Note: the PDK is modified. The flow below ran on IHP SG13G2 with a modified .lib file, in which the cells' delays, pin capacitances and power were randomly rescaled. The results are therefore not those of the original IHP SG13G2. The other PDK files (.lef, .gds, wire RC) are unchanged.

## config.mk

```make
export PLATFORM = ihp-sg13g2
export DESIGN_NAME = keypad_emulator_flat
export DESIGN_NICKNAME = d
export VERILOG_FILES = /design/src/rtl/keypad_emulator_if.sv /design/src/rtl/keypad_emulator.sv /design/src/flat_wrapper.sv
export SDC_FILE = /design/constraint.sdc
export NUM_CORES = 1
export LEC_CHECK = 0
export CORE_MARGIN = 20
export CORE_UTILIZATION = 35
export DETAILED_ROUTE_END_ITERATION = 16
export DONT_BUFFER_PORTS = 1
export LIB_FILES = /design/modified/sg13g2_stdcell_typ_1p20V_25C.lib
export PLACE_DENSITY_LB_ADDON = 0.08
export SYNTH_ARGS = -nofsm -noshare
export SYNTH_HDL_FRONTEND = slang
export SYNTH_SLANG_ARGS = --single-unit
```

## constraint.sdc

```tcl
create_clock -name CLOCK_50 -period 2.1 [get_ports CLOCK_50]
set_clock_uncertainty 0.05 [all_clocks]
set_input_delay 0 -clock CLOCK_50 [delete_from_list [all_inputs] [get_ports CLOCK_50]]
set_output_delay 0 -clock CLOCK_50 [all_outputs]
set_load 0.03 [all_outputs]
```

## src/rtl/keypad_emulator_if.sv

```systemverilog
// Key command channel: a key code plus its closed-hold duration, valid/ready handshake.
interface keypad_emulator_if;
  logic        cmd_valid;
  logic        cmd_ready;
  logic [3:0]  cmd_key;
  logic [15:0] cmd_hold;

  modport master (output cmd_valid, output cmd_key, output cmd_hold, input cmd_ready);
  modport slave  (input cmd_valid, input cmd_key, input cmd_hold, output cmd_ready);
endinterface

```

## src/rtl/keypad_emulator.sv

```systemverilog
// Keypad matrix emulator: replays queued key presses, with contact bounce, onto a
// scanned 4x4 matrix by echoing the key's row drive onto the key's column sense.
module keypad_emulator #(
  parameter int BOUNCE_CYCLES = 8,
  parameter int FIFO_DEPTH    = 4
) (
  input  logic             CLOCK_50,
  input  logic             reset_n,
  keypad_emulator_if.slave cmd,
  input  logic [3:0]       rows,
  output logic [3:0]       cols,
  output logic             busy,
  output logic [7:0]       press_count
);
  localparam int          AW      = $clog2(FIFO_DEPTH);
  localparam logic [15:0] BC_LAST = 16'((BOUNCE_CYCLES > 0) ? BOUNCE_CYCLES - 1 : 0);

  typedef enum logic [1:0] {IDLE, BOUNCE_IN, HOLD, BOUNCE_OUT} state_t;

  state_t      state, state_nxt;
  logic [15:0] cnt, cnt_nxt;
  logic [19:0] fifo_mem [FIFO_DEPTH];
  logic [AW:0] wr_ptr, rd_ptr;
  logic [19:0] head;
  logic        full, empty, push, pop, hold_entry, closed;
  logic [3:0]  key_p0;
  logic [15:0] hold_p0;
  logic [3:0]  cols_p0;

  // Pointers carry one extra wrap bit so full and empty are distinguishable.
  assign full          = (wr_ptr[AW] != rd_ptr[AW]) && (wr_ptr[AW-1:0] == rd_ptr[AW-1:0]);
  assign empty         = (wr_ptr == rd_ptr);
  assign push          = cmd.cmd_valid && !full;
  assign cmd.cmd_ready = !full;
  assign busy          = (state != IDLE) || !empty;
  assign head          = fifo_mem[rd_ptr[AW-1:0]];

  always_ff @(posedge CLOCK_50) begin
    if (push) fifo_mem[wr_ptr[AW-1:0]] <= {cmd.cmd_key, cmd.cmd_hold};
  end

  // A zero hold is stored as one so HOLD always lasts at least a cycle.
  always_ff @(posedge CLOCK_50) begin
    if (pop) begin
      key_p0  <= head[19:16];
      hold_p0 <= (head[15:0] == 16'd0) ? 16'd1 : head[15:0];
    end
  end

  always_comb begin
    state_nxt  = state;
    cnt_nxt    = cnt + 16'd1;
    pop        = 1'b0;
    hold_entry = 1'b0;
    closed     = 1'b0;
    case (state)
      IDLE: begin
        cnt_nxt = 16'd0;
        if (!empty) begin
          pop = 1'b1;
          if (BOUNCE_CYCLES == 0) begin
            state_nxt  = HOLD;
            hold_entry = 1'b1;
          end else begin
            state_nxt = BOUNCE_IN;
          end
        end
      end
      BOUNCE_IN: begin
        closed = ~cnt[0];
        if (cnt == BC_LAST) begin
          state_nxt  = HOLD;
          cnt_nxt    = 16'd0;
          hold_entry = 1'b1;
        end
      end
      HOLD: begin
        closed = 1'b1;
        if (cnt == hold_p0 - 16'd1) begin
          cnt_nxt   = 16'd0;
          state_nxt = (BOUNCE_CYCLES == 0) ? IDLE : BOUNCE_OUT;
        end
      end
      BOUNCE_OUT: begin
        closed = ~cnt[0];
        if (cnt == BC_LAST) begin
          state_nxt = IDLE;
          cnt_nxt   = 16'd0;
        end
      end
      default: state_nxt = IDLE;
    endcase

    // Only the key's own row reaches its column; every other column stays released.
    cols_p0 = 4'hF;
    if (closed) cols_p0[key_p0[1:0]] = rows[key_p0[3:2]];
  end

  always_ff @(posedge CLOCK_50 or negedge reset_n) begin
    if (!reset_n) begin
      state       <= IDLE;
      cnt         <= 16'd0;
      wr_ptr      <= '0;
      rd_ptr      <= '0;
      press_count <= 8'd0;
      cols        <= 4'hF;
    end else begin
      state <= state_nxt;
      cnt   <= cnt_nxt;
      cols  <= cols_p0;
      if (push)       wr_ptr      <= wr_ptr + 1'b1;
      if (pop)        rd_ptr      <= rd_ptr + 1'b1;
      if (hold_entry) press_count <= press_count + 8'd1;
    end
  end
endmodule
```

## src/flat_wrapper.sv

```systemverilog
// flat-port wrapper written by rule: the top's interface ports become plain ports
module keypad_emulator_flat 
#(
  parameter int BOUNCE_CYCLES = 8,
  parameter int FIFO_DEPTH    = 4
)
  (CLOCK_50, reset_n, rows, cols, busy, press_count, cmd_cmd_valid, cmd_cmd_key, cmd_cmd_hold, cmd_cmd_ready);
  keypad_emulator_if cmd_i ();
  input  logic CLOCK_50;
  input  logic reset_n;
  input  logic [3:0] rows;
  output logic [3:0] cols;
  output logic busy;
  output logic [7:0] press_count;
  input wire logic [$bits(cmd_i.cmd_valid)-1:0] cmd_cmd_valid;
  input wire logic [$bits(cmd_i.cmd_key)-1:0] cmd_cmd_key;
  input wire logic [$bits(cmd_i.cmd_hold)-1:0] cmd_cmd_hold;
  output wire logic [$bits(cmd_i.cmd_ready)-1:0] cmd_cmd_ready;
  assign cmd_i.cmd_valid = cmd_cmd_valid;
  assign cmd_i.cmd_key = cmd_cmd_key;
  assign cmd_i.cmd_hold = cmd_cmd_hold;
  assign cmd_cmd_ready = cmd_i.cmd_ready;
  keypad_emulator #(.BOUNCE_CYCLES(BOUNCE_CYCLES), .FIFO_DEPTH(FIFO_DEPTH)) u_core (.CLOCK_50(CLOCK_50), .reset_n(reset_n), .cmd(cmd_i), .rows(rows), .cols(cols), .busy(busy), .press_count(press_count));
endmodule
```

## ihp-sg13g2_excerpts/config.mk

```make
# Some lines of ihp-sg13g2/config.mk
# The design's config.mk overrides what is set with ?=.
export DONT_USE_CELLS += \
sg13g2_lgcp_1 \
sg13g2_sighold \
sg13g2_slgcp_1 \
sg13g2_dfrbp_2
export MIN_ROUTING_LAYER    ?= Metal2
export MAX_ROUTING_LAYER    ?= Metal5
```

## ihp-sg13g2_excerpts/tech.lef

```lef
# Some lines of ihp-sg13g2/lef/sg13g2_tech.lef
LAYER Metal1
  TYPE ROUTING ;
  DIRECTION HORIZONTAL ;
  PITCH 0.42 ;
  WIDTH 0.16 ;
END Metal1
LAYER Metal2
  TYPE ROUTING ;
  DIRECTION VERTICAL ;
  PITCH 0.48 ;
  WIDTH 0.20 ;
END Metal2
LAYER Metal3
  TYPE ROUTING ;
  DIRECTION HORIZONTAL ;
  PITCH 0.42 ;
  WIDTH 0.20 ;
END Metal3
LAYER Metal4
  TYPE ROUTING ;
  DIRECTION VERTICAL ;
  PITCH 0.48 ;
  WIDTH 0.20 ;
END Metal4
LAYER Metal5
  TYPE ROUTING ;
  DIRECTION HORIZONTAL ;
  PITCH 0.42 ;
  WIDTH 0.20 ;
END Metal5
# Some lines of ihp-sg13g2/lef/sg13g2_stdcell.lef
SITE CoreSite
  CLASS CORE ;
  SIZE 0.48 BY 3.78 ;
END CoreSite
```

## ihp-sg13g2_excerpts/setRC.tcl

```tcl
# Some lines of ihp-sg13g2/setRC.tcl
# Resistance in kohm and capacitance in pF, per um of wire. Final timing uses extracted values instead.
set_layer_rc -layer Metal2 -resistance 2.53519E-03 -capacitance 1.69121E-04
set_layer_rc -layer Metal3 -resistance 1.54329E-03 -capacitance 1.82832E-04
set_layer_rc -layer Metal4 -resistance 6.31424E-04 -capacitance 1.66454E-04
set_layer_rc -layer Metal5 -resistance 6.84051E-04 -capacitance 8.57431E-05
set_wire_rc -signal -resistance 2.07259E-03 -capacitance 1.73072E-04
set_wire_rc -clock -resistance 2.48603E-03 -capacitance 1.44812E-04
```

## ihp-sg13g2_excerpts/modified/cells.lib

```liberty
/* Modified .lib (not the original IHP SG13G2 values) */
/* Excerpt of the modified library that the flow read. It holds, for a selection of cell families,
   the type with the most total area after synthesis of run 1. It also covers part of the worst
   setup path after synthesis of run 1. Delay tables are given for some arcs of that path, cut to
   the rows and columns near its slews and loads. Where several tables fit an arc's edges, the
   slowest sets its delay; tables that set no delay on this path are left out. Further tables are
   examples, with their first few index points only. Other cells, attributes and tables are omitted.
   */
/* /design/modified/sg13g2_stdcell_typ_1p20V_25C.lib (modified) */
library (sg13g2_stdcell_typ_1p20V_25C) {
  delay_model : table_lookup;
  capacitive_load_unit (1,pf);
  leakage_power_unit : "1pW";
  time_unit : "1ns";
  voltage_unit : "1V";
  nom_voltage : 1.2;
  power_lut_template (POWER_7x7ds1) {
    variable_1 : input_transition_time;
    variable_2 : total_output_net_capacitance;
  }
  lu_table_template (TIMING_DELAY_7x7ds1) {
    variable_1 : input_net_transition;
    variable_2 : total_output_net_capacitance;
  }
  power_lut_template (passive_POWER_7x1ds1) {
    variable_1 : input_transition_time;
  }
  cell (sg13g2_a21o_1) {
    area : 12.7008;
    pin (X) {
      direction : "output";
      function : "((A1*A2)+B1)";
      max_capacitance : 0.3;
      timing () {
        related_pin : "B1";
        timing_sense : positive_unate;
        timing_type : combinational;
        when : "(A1 * !A2)";
        cell_fall (TIMING_DELAY_7x7ds1) {
          index_1 ("0.174, 0.3294, 0.6408");
          index_2 ("0.001, 0.0234");
          values ( \
            "0.247007, 0.359399", \
            "0.305532, 0.421875", \
            "0.386767, 0.512841" \
          );
        }
      }
    }
    pin (A1) {
      direction : "input";
      capacitance : 0.00375026;
    }
    pin (A2) {
      direction : "input";
      capacitance : 0.00387413;
    }
    pin (B1) {
      direction : "input";
      capacitance : 0.00363165;
    }
  }
  cell (sg13g2_a221oi_1) {
    area : 14.5152;
    cell_leakage_power : 211.527;
    pin (Y) {
      direction : "output";
      function : "!((A1*A2)+(B1*B2)+C1)";
      max_capacitance : 0.3;
    }
    pin (A1) {
      direction : "input";
      capacitance : 0.00409384;
    }
    pin (A2) {
      direction : "input";
      capacitance : 0.00414341;
    }
    pin (B1) {
      direction : "input";
      capacitance : 0.00403585;
    }
    pin (B2) {
      direction : "input";
      capacitance : 0.00416841;
    }
    pin (C1) {
      direction : "input";
      capacitance : 0.00394114;
    }
  }
  cell (sg13g2_and3_1) {
    area : 12.7008;
    cell_leakage_power : 156.928;
    pin (X) {
      direction : "output";
      function : "(A*B*C)";
      max_capacitance : 0.3;
    }
    pin (A) {
      direction : "input";
      capacitance : 0.00289072;
    }
    pin (B) {
      direction : "input";
      capacitance : 0.00286643;
    }
    pin (C) {
      direction : "input";
      capacitance : 0.00287563;
    }
  }
  cell (sg13g2_and4_1) {
    area : 14.5152;
    pin (X) {
      direction : "output";
      function : "(A*B*C*D)";
      max_capacitance : 0.3;
      timing () {
        related_pin : "D";
        timing_sense : positive_unate;
        timing_type : combinational;
        cell_rise (TIMING_DELAY_7x7ds1) {
          index_1 ("0.174, 0.3294");
          index_2 ("0.001, 0.0234");
          values ( \
            "0.24271, 0.351424", \
            "0.283422, 0.395634" \
          );
        }
      }
    }
    pin (A) {
      direction : "input";
      capacitance : 0.00270154;
    }
    pin (B) {
      direction : "input";
      capacitance : 0.0028452;
    }
    pin (C) {
      direction : "input";
      capacitance : 0.00283996;
    }
    pin (D) {
      direction : "input";
      capacitance : 0.00284903;
    }
  }
  cell (sg13g2_buf_1) {
    area : 7.2576;
    cell_leakage_power : 242.697;
    pin (X) {
      direction : "output";
      function : "A";
      max_capacitance : 0.3;
    }
    pin (A) {
      direction : "input";
      capacitance : 0.00264817;
    }
  }
  cell (sg13g2_buf_16) {
    area : 45.36;
    pin (X) {
      direction : "output";
      function : "A";
      max_capacitance : 4.8;
      timing () {
        related_pin : "A";
        timing_sense : positive_unate;
        timing_type : combinational;
        cell_rise (TIMING_DELAY_7x7ds1) {
          index_1 ("0.0186, 0.0966");
          index_2 ("0.001, 0.3744, 0.624");
          values ( \
            "0.0531711, 0.123445, 0.165303", \
            "0.0889295, 0.160337, 0.202107" \
          );
        }
      }
    }
    pin (A) {
      direction : "input";
      capacitance : 0.0199484;
    }
  }
  cell (sg13g2_buf_8) {
    area : 23.5872;
    pin (X) {
      direction : "output";
      function : "A";
      max_capacitance : 2.4;
      timing () {
        related_pin : "A";
        timing_sense : positive_unate;
        timing_type : combinational;
        cell_rise (TIMING_DELAY_7x7ds1) {
          index_1 ("0.0186, 0.0966");
          index_2 ("0.001, 0.1872, 0.312");
          values ( \
            "0.0530769, 0.122275, 0.163949", \
            "0.0889946, 0.15931, 0.200842" \
          );
        }
      }
    }
    pin (A) {
      direction : "input";
      capacitance : 0.010022;
    }
  }
  cell (sg13g2_dfrbpq_1) {
    area : 48.9888;
    cell_leakage_power : 571.778;
    pin (Q) {
      direction : "output";
      function : "IQ";
      max_capacitance : 0.3;
      timing () {
        related_pin : "CLK";
        timing_sense : non_unate;
        timing_type : rising_edge;
        cell_fall (TIMING_DELAY_7x7ds1) {
          index_1 ("0.0186, 0.0966");
          index_2 ("0.001, 0.0234, 0.039");
          values ( \
            "0.151199, 0.204936, 0.238856", \
            "0.188056, 0.241916, 0.275971" \
          );
        }
      }
    }
    pin (CLK) {
      direction : "input";
      capacitance : 0.00318513;
      internal_power () {
        rise_power (passive_POWER_7x1ds1) {
          index_1 ("0.0186, 0.0966");
          values ( \
            "0.0206575, 0.0199351" \
          );
        }
      }
    }
    pin (D) {
      direction : "input";
      capacitance : 0.00163256;
    }
    pin (RESET_B) {
      direction : "input";
      capacitance : 0.00584966;
    }
    ff (IQ,IQN) {
      clear : "RESET_B'";
      clocked_on : "CLK";
      next_state : "D";
    }
  }
  cell (sg13g2_inv_1) {
    area : 5.4432;
    cell_leakage_power : 71.8236;
    pin (Y) {
      direction : "output";
      function : "!(A)";
      max_capacitance : 0.3;
      timing () {
        related_pin : "A";
        timing_sense : negative_unate;
        timing_type : combinational;
        cell_rise (TIMING_DELAY_7x7ds1) {
          index_1 ("0.0186, 0.0966, 0.174");
          index_2 ("0.001, 0.0234");
          values ( \
            "0.0335205, 0.138382", \
            "0.0649284, 0.207628", \
            "0.0806187, 0.262479" \
          );
        }
      }
    }
    pin (A) {
      direction : "input";
      capacitance : 0.00372769;
    }
  }
  cell (sg13g2_mux2_1) {
    area : 18.144;
    cell_leakage_power : 401.533;
    pin (X) {
      direction : "output";
      function : "(!S*A0)+(S*A1)";
      max_capacitance : 0.3;
      timing () {
        related_pin : "A0";
        timing_sense : positive_unate;
        timing_type : combinational;
        cell_rise (TIMING_DELAY_7x7ds1) {
          index_1 ("0.0186, 0.0966, 0.174");
          index_2 ("0.001, 0.0234, 0.039");
          values ( \
            "0.074652, 0.141382, 0.183326", \
            "0.108209, 0.175254, 0.217289", \
            "0.131045, 0.198933, 0.241104" \
          );
        }
      }
      internal_power () {
        related_pin : "S";
        rise_power (POWER_7x7ds1) {
          index_1 ("0.0186, 0.0966");
          index_2 ("0.001, 0.0234");
          values ( \
            "0.0168828, 0.0175907", \
            "0.0167129, 0.0173849" \
          );
        }
      }
    }
    pin (A0) {
      direction : "input";
      capacitance : 0.00408741;
    }
    pin (A1) {
      direction : "input";
      capacitance : 0.00424038;
    }
    pin (S) {
      direction : "input";
      capacitance : 0.00742396;
    }
  }
  cell (sg13g2_nand4_1) {
    area : 10.8864;
    cell_leakage_power : 125.453;
    pin (Y) {
      direction : "output";
      function : "!(A*B*C*D)";
      max_capacitance : 0.3;
      timing () {
        related_pin : "A";
        timing_sense : negative_unate;
        timing_type : combinational;
        cell_fall (TIMING_DELAY_7x7ds1) {
          index_1 ("0.174, 0.3294");
          index_2 ("0.001, 0.0234");
          values ( \
            "0.13018, 0.387514", \
            "0.163923, 0.464415" \
          );
        }
      }
    }
    pin (A) {
      direction : "input";
      capacitance : 0.00404815;
    }
    pin (B) {
      direction : "input";
      capacitance : 0.00424458;
    }
    pin (C) {
      direction : "input";
      capacitance : 0.00427099;
    }
    pin (D) {
      direction : "input";
      capacitance : 0.00422907;
    }
  }
  cell (sg13g2_nor3_2) {
    area : 16.3296;
    cell_leakage_power : 196.853;
    pin (Y) {
      direction : "output";
      function : "!(A+B+C)";
      max_capacitance : 0.6;
      timing () {
        related_pin : "A";
        timing_sense : negative_unate;
        timing_type : combinational;
        cell_fall (TIMING_DELAY_7x7ds1) {
          index_1 ("0.0186, 0.0966");
          index_2 ("0.001, 0.0468, 0.078");
          values ( \
            "0.0323152, 0.099722, 0.142847", \
            "0.0696346, 0.157775, 0.203542" \
          );
        }
      }
    }
    pin (A) {
      direction : "input";
      capacitance : 0.00800597;
    }
    pin (B) {
      direction : "input";
      capacitance : 0.007995;
    }
    pin (C) {
      direction : "input";
      capacitance : 0.00774487;
    }
  }
  cell (sg13g2_o21ai_1) {
    area : 9.072;
    cell_leakage_power : 158.3;
    pin (Y) {
      direction : "output";
      function : "!((A1+A2)*B1)";
      max_capacitance : 0.3;
      timing () {
        related_pin : "A1";
        timing_sense : negative_unate;
        timing_type : combinational;
        cell_rise (TIMING_DELAY_7x7ds1) {
          index_1 ("0.0186, 0.0966");
          index_2 ("0.001, 0.0234");
          values ( \
            "0.0895676, 0.29966", \
            "0.127767, 0.343083" \
          );
        }
      }
    }
    pin (A1) {
      direction : "input";
      capacitance : 0.00337155;
    }
    pin (A2) {
      direction : "input";
      capacitance : 0.0033406;
    }
    pin (B1) {
      direction : "input";
      capacitance : 0.00320963;
    }
  }
  cell (sg13g2_or2_1) {
    area : 9.072;
    cell_leakage_power : 151.661;
    pin (X) {
      direction : "output";
      function : "(A+B)";
      max_capacitance : 0.3;
      timing () {
        related_pin : "A";
        timing_sense : positive_unate;
        timing_type : combinational;
        cell_rise (TIMING_DELAY_7x7ds1) {
          index_1 ("0.0186, 0.0966");
          index_2 ("0.001, 0.0234, 0.039");
          values ( \
            "0.0563667, 0.122341, 0.165774", \
            "0.0935304, 0.160028, 0.203514" \
          );
        }
      }
    }
    pin (A) {
      direction : "input";
      capacitance : 0.00372781;
    }
    pin (B) {
      direction : "input";
      capacitance : 0.00346865;
    }
  }
  cell (sg13g2_tiehi) {
    area : 7.2576;
    cell_leakage_power : 69.6793;
    pin (L_HI) {
      direction : "output";
      function : "1";
    }
  }
  cell (sg13g2_xnor2_1) {
    area : 14.5152;
    cell_leakage_power : 212.296;
    pin (Y) {
      direction : "output";
      function : "!(A^B)";
      max_capacitance : 0.3;
      timing () {
        related_pin : "A";
        timing_sense : non_unate;
        timing_type : combinational;
        cell_rise (TIMING_DELAY_7x7ds1) {
          index_1 ("0.0186, 0.0966, 0.174");
          index_2 ("0.001, 0.0234, 0.039");
          values ( \
            "0.0756106, 0.259117, 0.384122", \
            "0.113894, 0.30383, 0.429342", \
            "0.137676, 0.34245, 0.469046" \
          );
        }
      }
      internal_power () {
        related_pin : "B";
        rise_power (POWER_7x7ds1) {
          index_1 ("0.0186, 0.0966");
          index_2 ("0.001, 0.0234");
          values ( \
            "0.0151934, 0.0151303", \
            "0.0145494, 0.0148505" \
          );
        }
      }
    }
    pin (A) {
      direction : "input";
      capacitance : 0.00646506;
    }
    pin (B) {
      direction : "input";
      capacitance : 0.00585156;
    }
  }
}
```

# results with the modified .lib
======== After elaboration in Yosys (flattened, before gate mapping) ========
Memories as Yosys holds them, arrays and structs flattened.
Index checks and enable logic that the tools add are counted.
word-level totals
  bits in latches ......................... 0
  word-level logic and storage cells ...... 63
  bits of input ports ..................... 27
  output and inout port bits .............. 14
  memories kept ........................... 1
  memory bits (read-only) ................. 0
  bits in registers ....................... 56
  memory bits (writable) .................. 80
operators by class
  equality and inequality tests ........... 12
  add/subtract/negate cells ............... 5
  divide/modulo/power cells ............... 0
  reduce and logical (&&, ||, !) cells .... 11
  shift operators ......................... 0
  muxes and demuxes ....................... 20
  multipliers ............................. 0
  bitwise operators ....................... 3
  magnitude comparators ................... 3
memories
  memory           depth  bits a word  rd ports  clocked after memory_dff  write ports  RTL line               RTL
  u_core.fifo_mem  4      20           1         0                         1            keypad_emulator.sv:22  logic [19:0] fifo_mem [FIFO_DEPTH];
operator list
  operator                 number
  $pmux W16 S3             1
  $mux W16                 2
  $add A16 B1 Y16 const B  1
  $eq A16 B16 Y1           1
  $eq A16 B3 Y1 const B    1
  $logic_not A16 Y1        1
  $sub A16 B1 Y16 const B  1
  $add A8 B1 Y8 const B    1
  $mux W1                  8
  $mux W2                  4
  $pmux W2 S4              1
  $add A3 B1 Y3 const B    2
  $lt A2 B3 Y1 const B     2
  $ne A2 B1 Y1 const B     3
  $eq A2 B2 Y1 const B     2
  $mux W4                  1
  $not A4 Y4               1
  $or A4 B4 Y4             1
  $reduce_and A4 Y1        1
  $eq A3 B3 Y1             1
  $logic_and A1 B1 Y1      3
  $bmux W1 S2              1
  $demux W1 S2             1
  $eq A2 B1 Y1 const B     1
  other kinds (11)         12

======== Longest topological paths before layout ========
Gate-level depths: netlist of run 1.
  depth in word-level cells ............... 7
  mapped depth ............................ 9
  mapped depth without buffers ............ 6

======== Least setup slack after synthesis of run 1 ========
OpenSTA, ideal clock, no wires.
  path type ............................... reg-to-reg
  start point ............................. register u_core.hold_p0[1]
  end point ............................... register u_core.cnt[10]
  stages on the path, launching flop included .. 9
  clock period less this slack ............ 2.083 ns
  required time ........................... 1.915 ns
  setup slack ............................. 0.017 ns
  data arrival time ....................... 1.898 ns
  path through ............................ dfrbpq_1 nor4_2 nand4_1 a21o_1 a221oi_1 and4_1 buf_8 buf_16 nor3_2
between the ends
  longest elaborated chain between the ends .. 4
RTL lines
  element                 RTL line                RTL
  start, declared         keypad_emulator.sv:27   logic [15:0] hold_p0;
  start signal, assigned  keypad_emulator.sv:46   hold_p0 <= (head[15:0] == 16'd0) ? 16'd1 : head[15:0];
  $sub A16 B1 Y16         keypad_emulator.sv:79   if (cnt == hold_p0 - 16'd1) begin
  $eq A16 B16 Y1          keypad_emulator.sv:79
  $mux W16                keypad_emulator.sv:79
  $pmux W16 S3            keypad_emulator.sv:56   case (state)
  via u_core.cnt_nxt[10]  keypad_emulator.sv:21   logic [15:0] cnt, cnt_nxt;
  end signal, assigned    keypad_emulator.sv:109  cnt <= cnt_nxt;
  end, declared           keypad_emulator.sv:21
The timed path passes the listed nets, and every way through them passes these cells.
A chain may end at the register's enable or synchronous reset.

======== Final worst setup path of run 1 ========
  start point ............................. register u_core.hold_p0[1]
  end point ............................... register u_core.cnt[3]
The elaborated chain is that of the path after synthesis.

======== Use of the excerpt's cells after synthesis of run 1 ========
instances and area
  cell                           number  area (um^2)
  dfrbpq_1                       136     6,662.5
  mux2_1                         101     1,832.5
  xnor2_1                        25      362.9
  buf_1                          38      275.8
  nor3_2                         10      163.3
  nand4_1                        11      119.8
  and3_1                         9       114.3
  inv_1                          14      76.2
  a221oi_1                       5       72.6
  and4_1                         4       58.1
  o21ai_1                        6       54.4
  buf_16                         1       45.4
  or2_1                          5       45.4
  a21o_1                         3       38.1
  buf_8                          1       23.6
  tiehi                          1       7.3
  types not in the excerpt (17)  136     1,966.7
  all cells                      506     11,918.7

======== Cell delays on the worst setup path before layout of run 1 ========
OpenSTA, ideal clock, no wires.
launch
  path type ............................... reg-to-reg
  clock arrival at the launching flip-flop .. 0.0000 ns
arc by arc
  cell      timing arc  edges         input slew (ns)  load (pF)  cell delay (ns)
  dfrbpq_1  CLK -> Q    rise -> fall  0.0000           0.0268     0.2036
  nor4_2    A -> Y      fall -> rise  0.0871           0.0195     0.3012
  nand4_1   A -> Y      rise -> fall  0.2768           0.0106     0.2748
  a21o_1    B1 -> X     fall -> fall  0.2378           0.0124     0.3288
  a221oi_1  A2 -> Y     fall -> rise  0.0995           0.0029     0.2819
  and4_1    D -> X      rise -> rise  0.1848           0.0102     0.2902
  buf_8     A -> X      rise -> rise  0.0913           0.0410     0.1017
  buf_16    A -> X      rise -> rise  0.0349           0.0793     0.0754
  nor3_2    A -> Y      rise -> fall  0.0324           0.0016     0.0399
at the end point
  data arrival time ....................... 1.8975 ns
  required time ........................... 1.9146 ns
  setup slack ............................. 0.0171 ns

# results with the modified .lib
==> out/metrics.cfg, run 1 <==
[drt]
antenna_left = 0
route.metal4.wl_um = 332
via_per_inst = 5.841
drt_iter0_drc = 83
drc_errors = 0
wl_metal3_mm = 9.166
wirelength_mm = 20.57
wire_per_inst_um = 29.01
wl_metal2_mm = 11.07
first_pass_iters = 4
via_count = 4141

[sta]
layout_min_cycle_time_ns = 2.025
worstMarginPinSlew_ns = 0.6309
slew_headroom_pct = 74.84
rsz0062_at_grt = true
setup_violations = 0
fmax_mhz = 493.9
drv_fanout = 1
maxSlewViolCount = 0
final-hold-violation-count = 0
fin_setup_tns_ns = 0
period_share_pct = 96.42

[run]
cap_viol_max_count = 0

[yosys]
yosys_most_used_dff = dfrbpq_1
synth.distinct_cells = 33
yosysTopAreaCell = dfrbpq_1
synth.top_cell.area_share_pct = 55.90
yosys-top-cells-area = dfrbpq_1, mux2_1, mux4_1
ys_warn_count = 1
syn-cell-area_mm2 = 0.01192
synth_area_per_cell_um2 = 23.55
synthCells = 506
synth-seq-cells = 136
ys_seq_area_share_pct = 55.90

[critical_path]
cp.required_ns = 2.21
r2r_cells = 7
path_class = register to register
r2r-start = u_core.hold_p0[1]$_SDFFCE_PP0P_
path_max_fanout = 4
crit-reg2reg-capture = u_core.cnt[3]$_DFF_PN0_
critPathCapture = u_core.cnt[3]$_DFF_PN0_
end_kind = register
arrival_ns = 2.14
setup.worst_path.start = u_core.hold_p0[1]$_SDFFCE_PP0P_
critPathLaunchType = register
r2r_slack_ns = 0.08

[finish]
fillers = 1936
multi_input_area_mm2 = 0.004844
drive_above_1_share_pct = 12.41
syn_to_final_growth_pct = 24.11
antenna_cells = 0
final_nets = 730
final_cell_mix = dfrbpq_1, mux2_1, tiehi
ff_latch_area_mm2 = 0.006662
mostFrequentLayoutCell = dfrbpq_1
postLayoutCellArea_mm2 = 0.01479
final_core_util_pct = 44.23
finalNonFillerCells = 709

[global_routing]
overflow = 0
grt_max_degree = 37
antenna_found_initial = 0
grt_pass1_wl_mm = 31.77
grt_use_total_pct = 5.493
grt_pass1_vias = 4495

[power]
p_int_mw = 17.11
p_sw_mw = 3.082
power.density_mw_per_mm2 = 1365
p_seq_share_pct = 50.2
switching_share_pct = 15.27
report.power.total_mw = 20.19
p_leak_nw = 1599
power_frac_comb_pct = 22.6
peakVddDrop_mv = 26.91
clockPowerShare_pct = 27.2

[clocking]
htreeDepth = 5
cts_sinks = 136
cts.reportedPaths.clkPinSlew_ns = 0.03
cts_tree = built
cts_buffers = 49
clock_path_buffers = 3
ctsRootBufferMaster = buf_8
clk_latency_ns = 0.37

[floorplan]
die_area_mm2 = 0.05042
io_pins = 41
start_util_pct = 35.64
die_x_um = 224.5
dieHeight_um = 224.5
num_rows = 48
taps = 0
coreArea_mm2 = 0.03344

[placed_design]
place_area_mm2 = 0.01273
globalplace.congestion = 0.4847
placed_cells = 616
place_hpwl_mm = 15.11
port_buffers = 0

[outcome]
status = complete, but fails checks
violations = max-fanout violations

[hold_path]
holdCritPathClass = input pin to register

-- area by class of cell --
type | instances | share of cell area (%)
Tie cell | 100 | 4.906
Clock buffer | 57 | 10.66
Multi-Input combinational cell | 315 | 32.75
Sequential cell | 136 | 45.04
Inverter | 14 | 0.5151
Timing Repair Buffer | 87 | 6.133
-- cells by family (layout without fill, tap and decap cells) --
logic type	Yosys count	count (layout)	synth area share [%]
AO/OA/AOI/OAI	22	22	2.024
multiplexers	122	122	22.09
other	1	100	0.06089
buffers and inverters	54	158	3.532
AND/OR/NAND/NOR	129	129	11.28
XOR/XNOR	42	42	5.115
flip-flops	136	136	55.90
-- power groups by stage --
stage          logic [mW]  clock network, mW  registers, mW
2_1_floorplan        3.88                  0           9.99
3_3_place_gp         4.48                  0           10.2
3_5_place_dp         4.50                  0           10.2
4_1_cts              4.59               5.57           10.1
5_1_grt              4.84               5.69           10.2
6_report             4.57               5.50           10.1
-- routing by layer --
| metal | global-route usage, % | share of wire [%] | vias to the layer above |
|---|---|---|---|
| Metal2 | 13.45 | 54 | 1842 |
| Metal5 | 0 | 0 | - |
| Metal1 | - | - | 2257 |
| Metal3 | 8.947 | 45 | 42 |
| Metal4 | 0.06921 | 1.6 | 0 |
-- through the flow --
step	hold WS, ns	setup WS [ns]
3_5_place_dp	0.07257	-0.001466
4_1_cts	0.1055	0.01552
5_1_grt	0.09893	-0.07428
3_3_place_gp	0.07358	0.07371
2_1_floorplan	0.04507	0.01707
6_report	0.1306	0.07518
-- registers in the layout, summed over array words and instances, names as in the netlist --
name and flops:
u_core.rd_ptr 3, u_core.fifo_mem 80, u_core.state 2, u_core.press_count 8, u_core.wr_ptr 3, u_core.hold_p0 16
u_core.cnt 16, u_core.key_p0 4, u_core.cols 4
-- how the worst min path moves through the flow --
stage | from | end | slack (ns) | depth (start not counted)
2_1_floorplan | reset_n | u_core.cnt[0]$_DFF_PN0_ | 0.05 | 0
3_3_place_gp | reset_n | u_core.cnt[13]$_DFF_PN0_ | 0.07 | 0
3_5_place_dp | reset_n | u_core.cnt[13]$_DFF_PN0_ | 0.07 | 0
4_1_cts | cmd_cmd_hold[0] | u_core.fifo_mem[0][0]$_DFFE_PP_ | 0.11 | 2
5_1_grt | cmd_cmd_hold[0] | u_core.fifo_mem[0][0]$_DFFE_PP_ | 0.1 | 2
6_report | cmd_cmd_hold[0] | u_core.fifo_mem[0][0]$_DFFE_PP_ | 0.13 | 2
-- synth_stat cells, drive strengths merged, types with 2 or more instances --
cell type  instances
a21o               3
a21oi              6
a221oi             5
a22oi              2
and2               6
and3               9
and4               4
buf               40
dfrbpq           136
inv               14
mux2             101
mux4              21
nand2             15
nand2b             3
nand3             11
nand3b             5
nand4             11
nor2              13
nor2b              7
nor3              21
nor4              15
o21ai              6
or2                5
or4                3
xnor2             25
xor2              17
-- timing repair --
| action | 4_1_cts | 5_1_grt |
|---|---|---|
| hold buffers | 22 | 0 |
| endpoints found under the hold margin | 118 | 0 |
| setup buffers | 0 | 8 |
| resized for setup | 0 | 5 |
| setup endpoints to repair | 0 | 19 |
-- critical path: stages, from the launching register on --
cell      delay [ns]
dfrbpq_1        0.18
buf_1           0.11
or4_2           0.30
nor4_1          0.26
a21o_1          0.27
a21oi_2         0.18
and3_1          0.17
a221oi_1        0.31
Power figures use the tool's default switching activity.
==> run 2, diff against run 1 <==
--- a/config.mk
+++ b/config.mk
@@ -7,10 +7,12 @@
 export LEC_CHECK = 0
 export CORE_MARGIN = 20
 export CORE_UTILIZATION = 35
+export CTS_CLUSTER_SIZE = 4
 export DETAILED_ROUTE_END_ITERATION = 16
 export DONT_BUFFER_PORTS = 1
 export LIB_FILES = /design/modified/sg13g2_stdcell_typ_1p20V_25C.lib
 export PLACE_DENSITY_LB_ADDON = 0.08
+export REMOVE_ABC_BUFFERS = 1
 export SYNTH_ARGS = -nofsm -noshare
 export SYNTH_HDL_FRONTEND = slang
 export SYNTH_SLANG_ARGS = --single-unit
# results with the modified .lib
==> run 2 against run 1 <==
Compared with the run above:
- the run still ends with max-fanout violations unresolved
- critical path type unchanged
- combinational power rose by 0.9%
- non-clock buffer count increased by 5
- total power is 0.33% higher
==> out/metrics.cfg, run 2 (synthesis gave the netlist of run 1 again) <==
[outcome]
status = complete, but fails checks
violations = max-fanout violations

[drt]
first_pass_iters = 4
wirelength_mm = 20.47
via_count = 4204
wl_metal3_mm = 9.403
antenna_left = 0
top_layer_used = Metal4
drt_iter0_drc = 154
wire_per_inst_um = 28.68
via_per_inst = 5.888
route.metal4.wl_um = 162
drc_errors = 0
wl_metal2_mm = 10.91

[floorplan]
io_pins = 41
start_util_pct = 35.64
num_rows = 48
coreArea_mm2 = 0.03344
dieHeight_um = 224.5
die_x_um = 224.5
die_area_mm2 = 0.05042
taps = 0

[critical_path]
critPathCapture = u_core.press_count[7]$_DFFE_PN0P_
path_class = register to register
r2r_slack_ns = 0.12
crit-reg2reg-capture = u_core.press_count[7]$_DFFE_PN0P_
arrival_ns = 2.17
r2r-start = u_core.cnt[1]$_DFF_PN0_
cp.required_ns = 2.29
end_kind = register
critPathLaunchType = register
setup.worst_path.start = u_core.cnt[1]$_DFF_PN0_
path_max_fanout = 5
r2r_cells = 7

[clocking]
htreeDepth = 5
clk_latency_ns = 0.37
ctsRootBufferMaster = buf_8
clock_path_buffers = 3
cts_buffers = 49
cts.reportedPaths.clkPinSlew_ns = 0.02
cts_sinks = 136
cts_tree = built

[placed_design]
port_buffers = 0
place_area_mm2 = 0.01278
place_hpwl_mm = 14.81
globalplace.congestion = 0.4914
pre_cts_ws_ns = 0.001407

[sta]
rsz0062_at_grt = false
setup_violations = 0
period_share_pct = 94.12
slew_headroom_pct = 83.64
maxSlewViolCount = 0
layout_min_cycle_time_ns = 1.977
worstMarginPinSlew_ns = 0.4102
fmax_mhz = 505.9
final.setup.worst_slack_ns = 0.1234
final-hold-violation-count = 0
drv_fanout = 1

[power]
report.power.total_mw = 20.26
peakVddDrop_mv = 18.82
p_leak_nw = 1594
power.density_mw_per_mm2 = 1363

[finish]
final_cell_mix = dfrbpq_1, mux2_1, tiehi
postLayoutCellArea_mm2 = 0.01486
mostFrequentLayoutCell = dfrbpq_1
final_nets = 735
drive_above_1_share_pct = 12.89
syn_to_final_growth_pct = 24.66
final_core_util_pct = 44.43
largest_reg_flops = 80
antenna_cells = 0

[hold_path]
holdCritPathClass = input pin to register

[global_routing]
grt_use_total_pct = 5.531
grt_pass1_wl_mm = 32.18
grt_max_degree = 37
antenna_found_initial = 0
grt_pass1_vias = 4597
overflow = 0

[run]
cap_viol_max_count = 0

==> run 2: cell count changes in the layout (fill, tap and decap cells not counted), sizes merged <==
cell,previous run,this run
buf,122,127
==> run 2: worst min path at each step <==
stage	start	to	slack [ns]	cells after the start
2_1_floorplan	reset_n	u_core.cnt[0]$_DFF_PN0_	0.05	0
3_3_place_gp	reset_n	u_core.cnt[9]$_DFF_PN0_	0.08	0
3_5_place_dp	reset_n	u_core.cnt[9]$_DFF_PN0_	0.08	0
4_1_cts	rows[1]	u_core.cols[2]$_DFF_PN1_	0.03	4
5_1_grt	rows[1]	u_core.cols[2]$_DFF_PN1_	0.06	4
6_report	rows[1]	u_core.cols[2]$_DFF_PN1_	0.03	4
==> run 2: what timing repair did <==
item,4_1_cts,5_1_grt
hold buffers,22,0
setup buffers,0,7
hold endpoints to repair,118,0
endpoints found under the setup margin,0,26
gates resized for setup,0,8
==> run 2: layout make-up <==
class                           instances  area, um^2
Clock buffer                           57        1577
Fill cell                            1940       18580
Inverter                               14       78.02
Multi-Input combinational cell        315        4854
Sequential cell                       136        6662
Tie cell                              100       725.8
Timing Repair Buffer                   92       961.6
==> run 2: critical path: stages, from the launching register on <==
cell,delay [ns]
dfrbpq_1,0.24
and3_1,0.29
nand4_1,0.23
nor4_1,0.24
buf_1,0.14
and3_1,0.25
nand4_1,0.22
xnor2_1,0.18
==> run 2: metal layers <==
metal,track usage [%],vias up
Metal5,0,-
Metal4,0,0
Metal3,9.262,39
Metal2,13.29,1905
Metal1,-,2260
==> run 2: stage by stage <==
step | instances | TNS [ns] | hold WS (ns)
final | 714 | 0 | 0.02663
after global routing | 714 | 0 | 0.06001
after CTS | 701 | 0 | 0.02822
after detailed placement | 622 | 0 | 0.07707
after global placement | 622 | 0 | 0.07960
after floorplan | 565 | -172.36 | 0.04507
==> run 2: where the power goes <==
part           internal (mW)  switching [mW]
Clock                   4.45            1.06
Sequential              9.53           0.610
Combinational           3.17            1.44
Total                   17.1            3.11
==> run 3, diff against run 2 <==
==> constraint.sdc (replaced) <==
create_clock -name CLOCK_50 -period 2.2 [get_ports CLOCK_50]
set_clock_uncertainty 0.05 [all_clocks]
set_input_delay 0 -clock CLOCK_50 [delete_from_list [all_inputs] [get_ports CLOCK_50]]
set_output_delay 0 -clock CLOCK_50 [all_outputs]
set_load 0.03 [all_outputs]
# results with the modified .lib
==> run 3 against run 2 <==
Compared with the run above:
- the flow still finishes with violations (max-fanout violations)
- sequential cell count is the same
- utilization shrank 0.12 points
- die area is the same
- total power shrank 4.8%
- highest routed layer unchanged
- sequential power shrank 4%
- clock power shrank 4.7%
- critical path depth is the same
==> out/metrics.cfg, run 3 (synthesis gave the netlist of run 1 again) <==
[critical_path]
path_cells = nor4_1 -> nand4_1 -> nor4_1 -> buf_1 -> and3_1 -> nand4_1 -> xnor2_1
crit_cells = 7
critPathCapture = u_core.press_count[7]$_DFFE_PN0P_
slowest_delay_ns = 0.28
end_kind = register
path_max_fanout = 6
cp.required_ns = 2.39
critPathLaunchType = register
r2r_slack_ns = 0.17
crit_family = simple AND/OR/NAND/NOR gates
r2r_cells = 7
crit-reg2reg-capture = u_core.press_count[7]$_DFFE_PN0P_
path_class = register to register
crit_buf_inv = 1
r2r-start = u_core.cnt[10]$_DFF_PN0_
crit_slowest_cell = nor4_1
setup.worst_path.start = u_core.cnt[10]$_DFF_PN0_
arrival_ns = 2.21

[global_routing]
antenna_found_initial = 0
grt_max_degree = 37
grt_use_total_pct = 5.444
grt_pass1_vias = 4577
overflow = 0
grt_pass1_wl_mm = 31.19

[clocking]
cts_buffers = 49
clk_latency_ns = 0.37
clock_path_buffers = 3
htreeDepth = 5
cts.reportedPaths.clkPinSlew_ns = 0.02
cts_tree = built
ctsRootBufferMaster = buf_8
cts_sinks = 136

[drt]
route.metal4.wl_um = 121
wl_metal2_mm = 10.60
via_per_inst = 5.743
wirelength_mm = 20.10
first_pass_iters = 4
antenna_left = 0
wl_metal3_mm = 9.378
via_count = 4089
wire_per_inst_um = 28.23
drc_errors = 0
drt_iter0_drc = 123

[sta]
period_share_pct = 92.06
slew_headroom_pct = 82.41
fmax_mhz = 493.8
layout_min_cycle_time_ns = 2.025
final-hold-violation-count = 0
maxSlewViolCount = 0
setup_violations = 0
worstMarginPinSlew_ns = 0.4411
drv_fanout = 1

[outcome]
violations = max-fanout violations
status = complete, but fails checks

[floorplan]
start_util_pct = 35.64
die_x_um = 224.5
dieHeight_um = 224.5
io_pins = 41
coreArea_mm2 = 0.03344
num_rows = 48
die_area_mm2 = 0.05042
taps = 0

[finish]
final_cell_mix = dfrbpq_1, mux2_1, tiehi
postLayoutCellArea_mm2 = 0.01482
syn_to_final_growth_pct = 24.31
antenna_cells = 0
finalNonFillerCells = 712
final_nets = 733
mostFrequentLayoutCell = dfrbpq_1
largest_reg_flops = 80
drive_above_1_share_pct = 12.08

[power]
switching_share_pct = 15.22
p_leak_nw = 1594
p_sw_mw = 2.935
power.density_mw_per_mm2 = 1301
power_frac_comb_pct = 22.5
peakVddDrop_mv = 15.21
clockPowerShare_pct = 27.2
p_seq_share_pct = 50.2
p_int_mw = 16.34

[placed_design]
globalplace.congestion = 0.4902
placed_cells = 617
place_hpwl_mm = 14.66
port_buffers = 0
place_area_mm2 = 0.01273

[run]
cap_viol_max_count = 0

[hold_path]
holdCritPathClass = input pin to register

-- run 3: changes by cell type in the layout (fill, tap and decap cells not counted), sizes merged --
cell	before	now
buf	127	125
-- run 3: stage by stage --
| stage | power [mW] | hold slack [ns] | utilization, % | setup slack, ns | TNS (ns) |
|---|---|---|---|---|---|
| 5_1_grt | 19.85 | 0.06697 | 44.30 | -0.008471 | -0.008471 |
| 2_1_floorplan | 13.46 | 0.04507 | - | -1.967 | -160.16 |
| 3_5_place_dp | 14.01 | 0.07975 | 38.06 | 0.01599 | 0 |
| 4_1_cts | 19.35 | 0.04551 | 43.85 | 0.01493 | 0 |
| 6_report | 19.28 | 0.04747 | 44.30 | 0.1748 | 0 |
| 3_3_place_gp | 13.95 | 0.07964 | 38.06 | 0.05262 | 0 |
-- run 3: layer usage --
layer | share of wire [%] | vias to the layer above | track usage, %
Metal1 | - | 2272 | -
Metal3 | 47 | 21 | 9.336
Metal4 | 0.60 | 0 | 0.05191
Metal2 | 53 | 1796 | 12.74
Metal5 | 0 | - | 0
-- run 3: power by group through the flow --
stage               registers [mW]  logic, mW  clock network, mW
global placement              9.72       4.24                  0
floorplan                     9.76       3.69                  0
detailed placement            9.75       4.26                  0
CTS                           9.70       4.34               5.30
global route                  9.80       4.62               5.44
finish                        9.69       4.35               5.25
-- run 3: repair_timing --
| action | CTS | global route |
|---|---|---|
| gates resized for setup | 0 | 4 |
| hold buffers | 22 | 0 |
| endpoints found under the hold margin | 118 | 0 |
| endpoints found under the setup margin | 0 | 24 |
| setup buffers | 0 | 10 |
-- run 3: worst min path at each step --
stage / end / cells after the start / start
2_1_floorplan: u_core.cnt[0]$_DFF_PN0_ / 0 / reset_n
3_3_place_gp: u_core.cnt[9]$_DFF_PN0_ / 0 / reset_n
3_5_place_dp: u_core.cnt[15]$_DFF_PN0_ / 0 / reset_n
4_1_cts: u_core.cols[2]$_DFF_PN1_ / 4 / rows[1]
5_1_grt: u_core.cols[2]$_DFF_PN1_ / 4 / rows[1]
6_report: u_core.cols[2]$_DFF_PN1_ / 4 / rows[1]
-- run 3: final cells by class --
class                      count  area, um^2
fill                        1932       18630
sequential                   136        6662
multi-input combinational    315        4852
clock buffer                  57        1577
timing repair buffer          90       923.5
tie                          100       725.8
inverter                      14       76.20
-- run 3: worst register-to-register path, delay by kind of cell (launching register included) --
family	cells	stage delay [ns]
and+or+nand+nor	5	1.26
xor gates and xnor gates	1	0.19
DFF	1	0.25
buffers and inverters	1	0.14
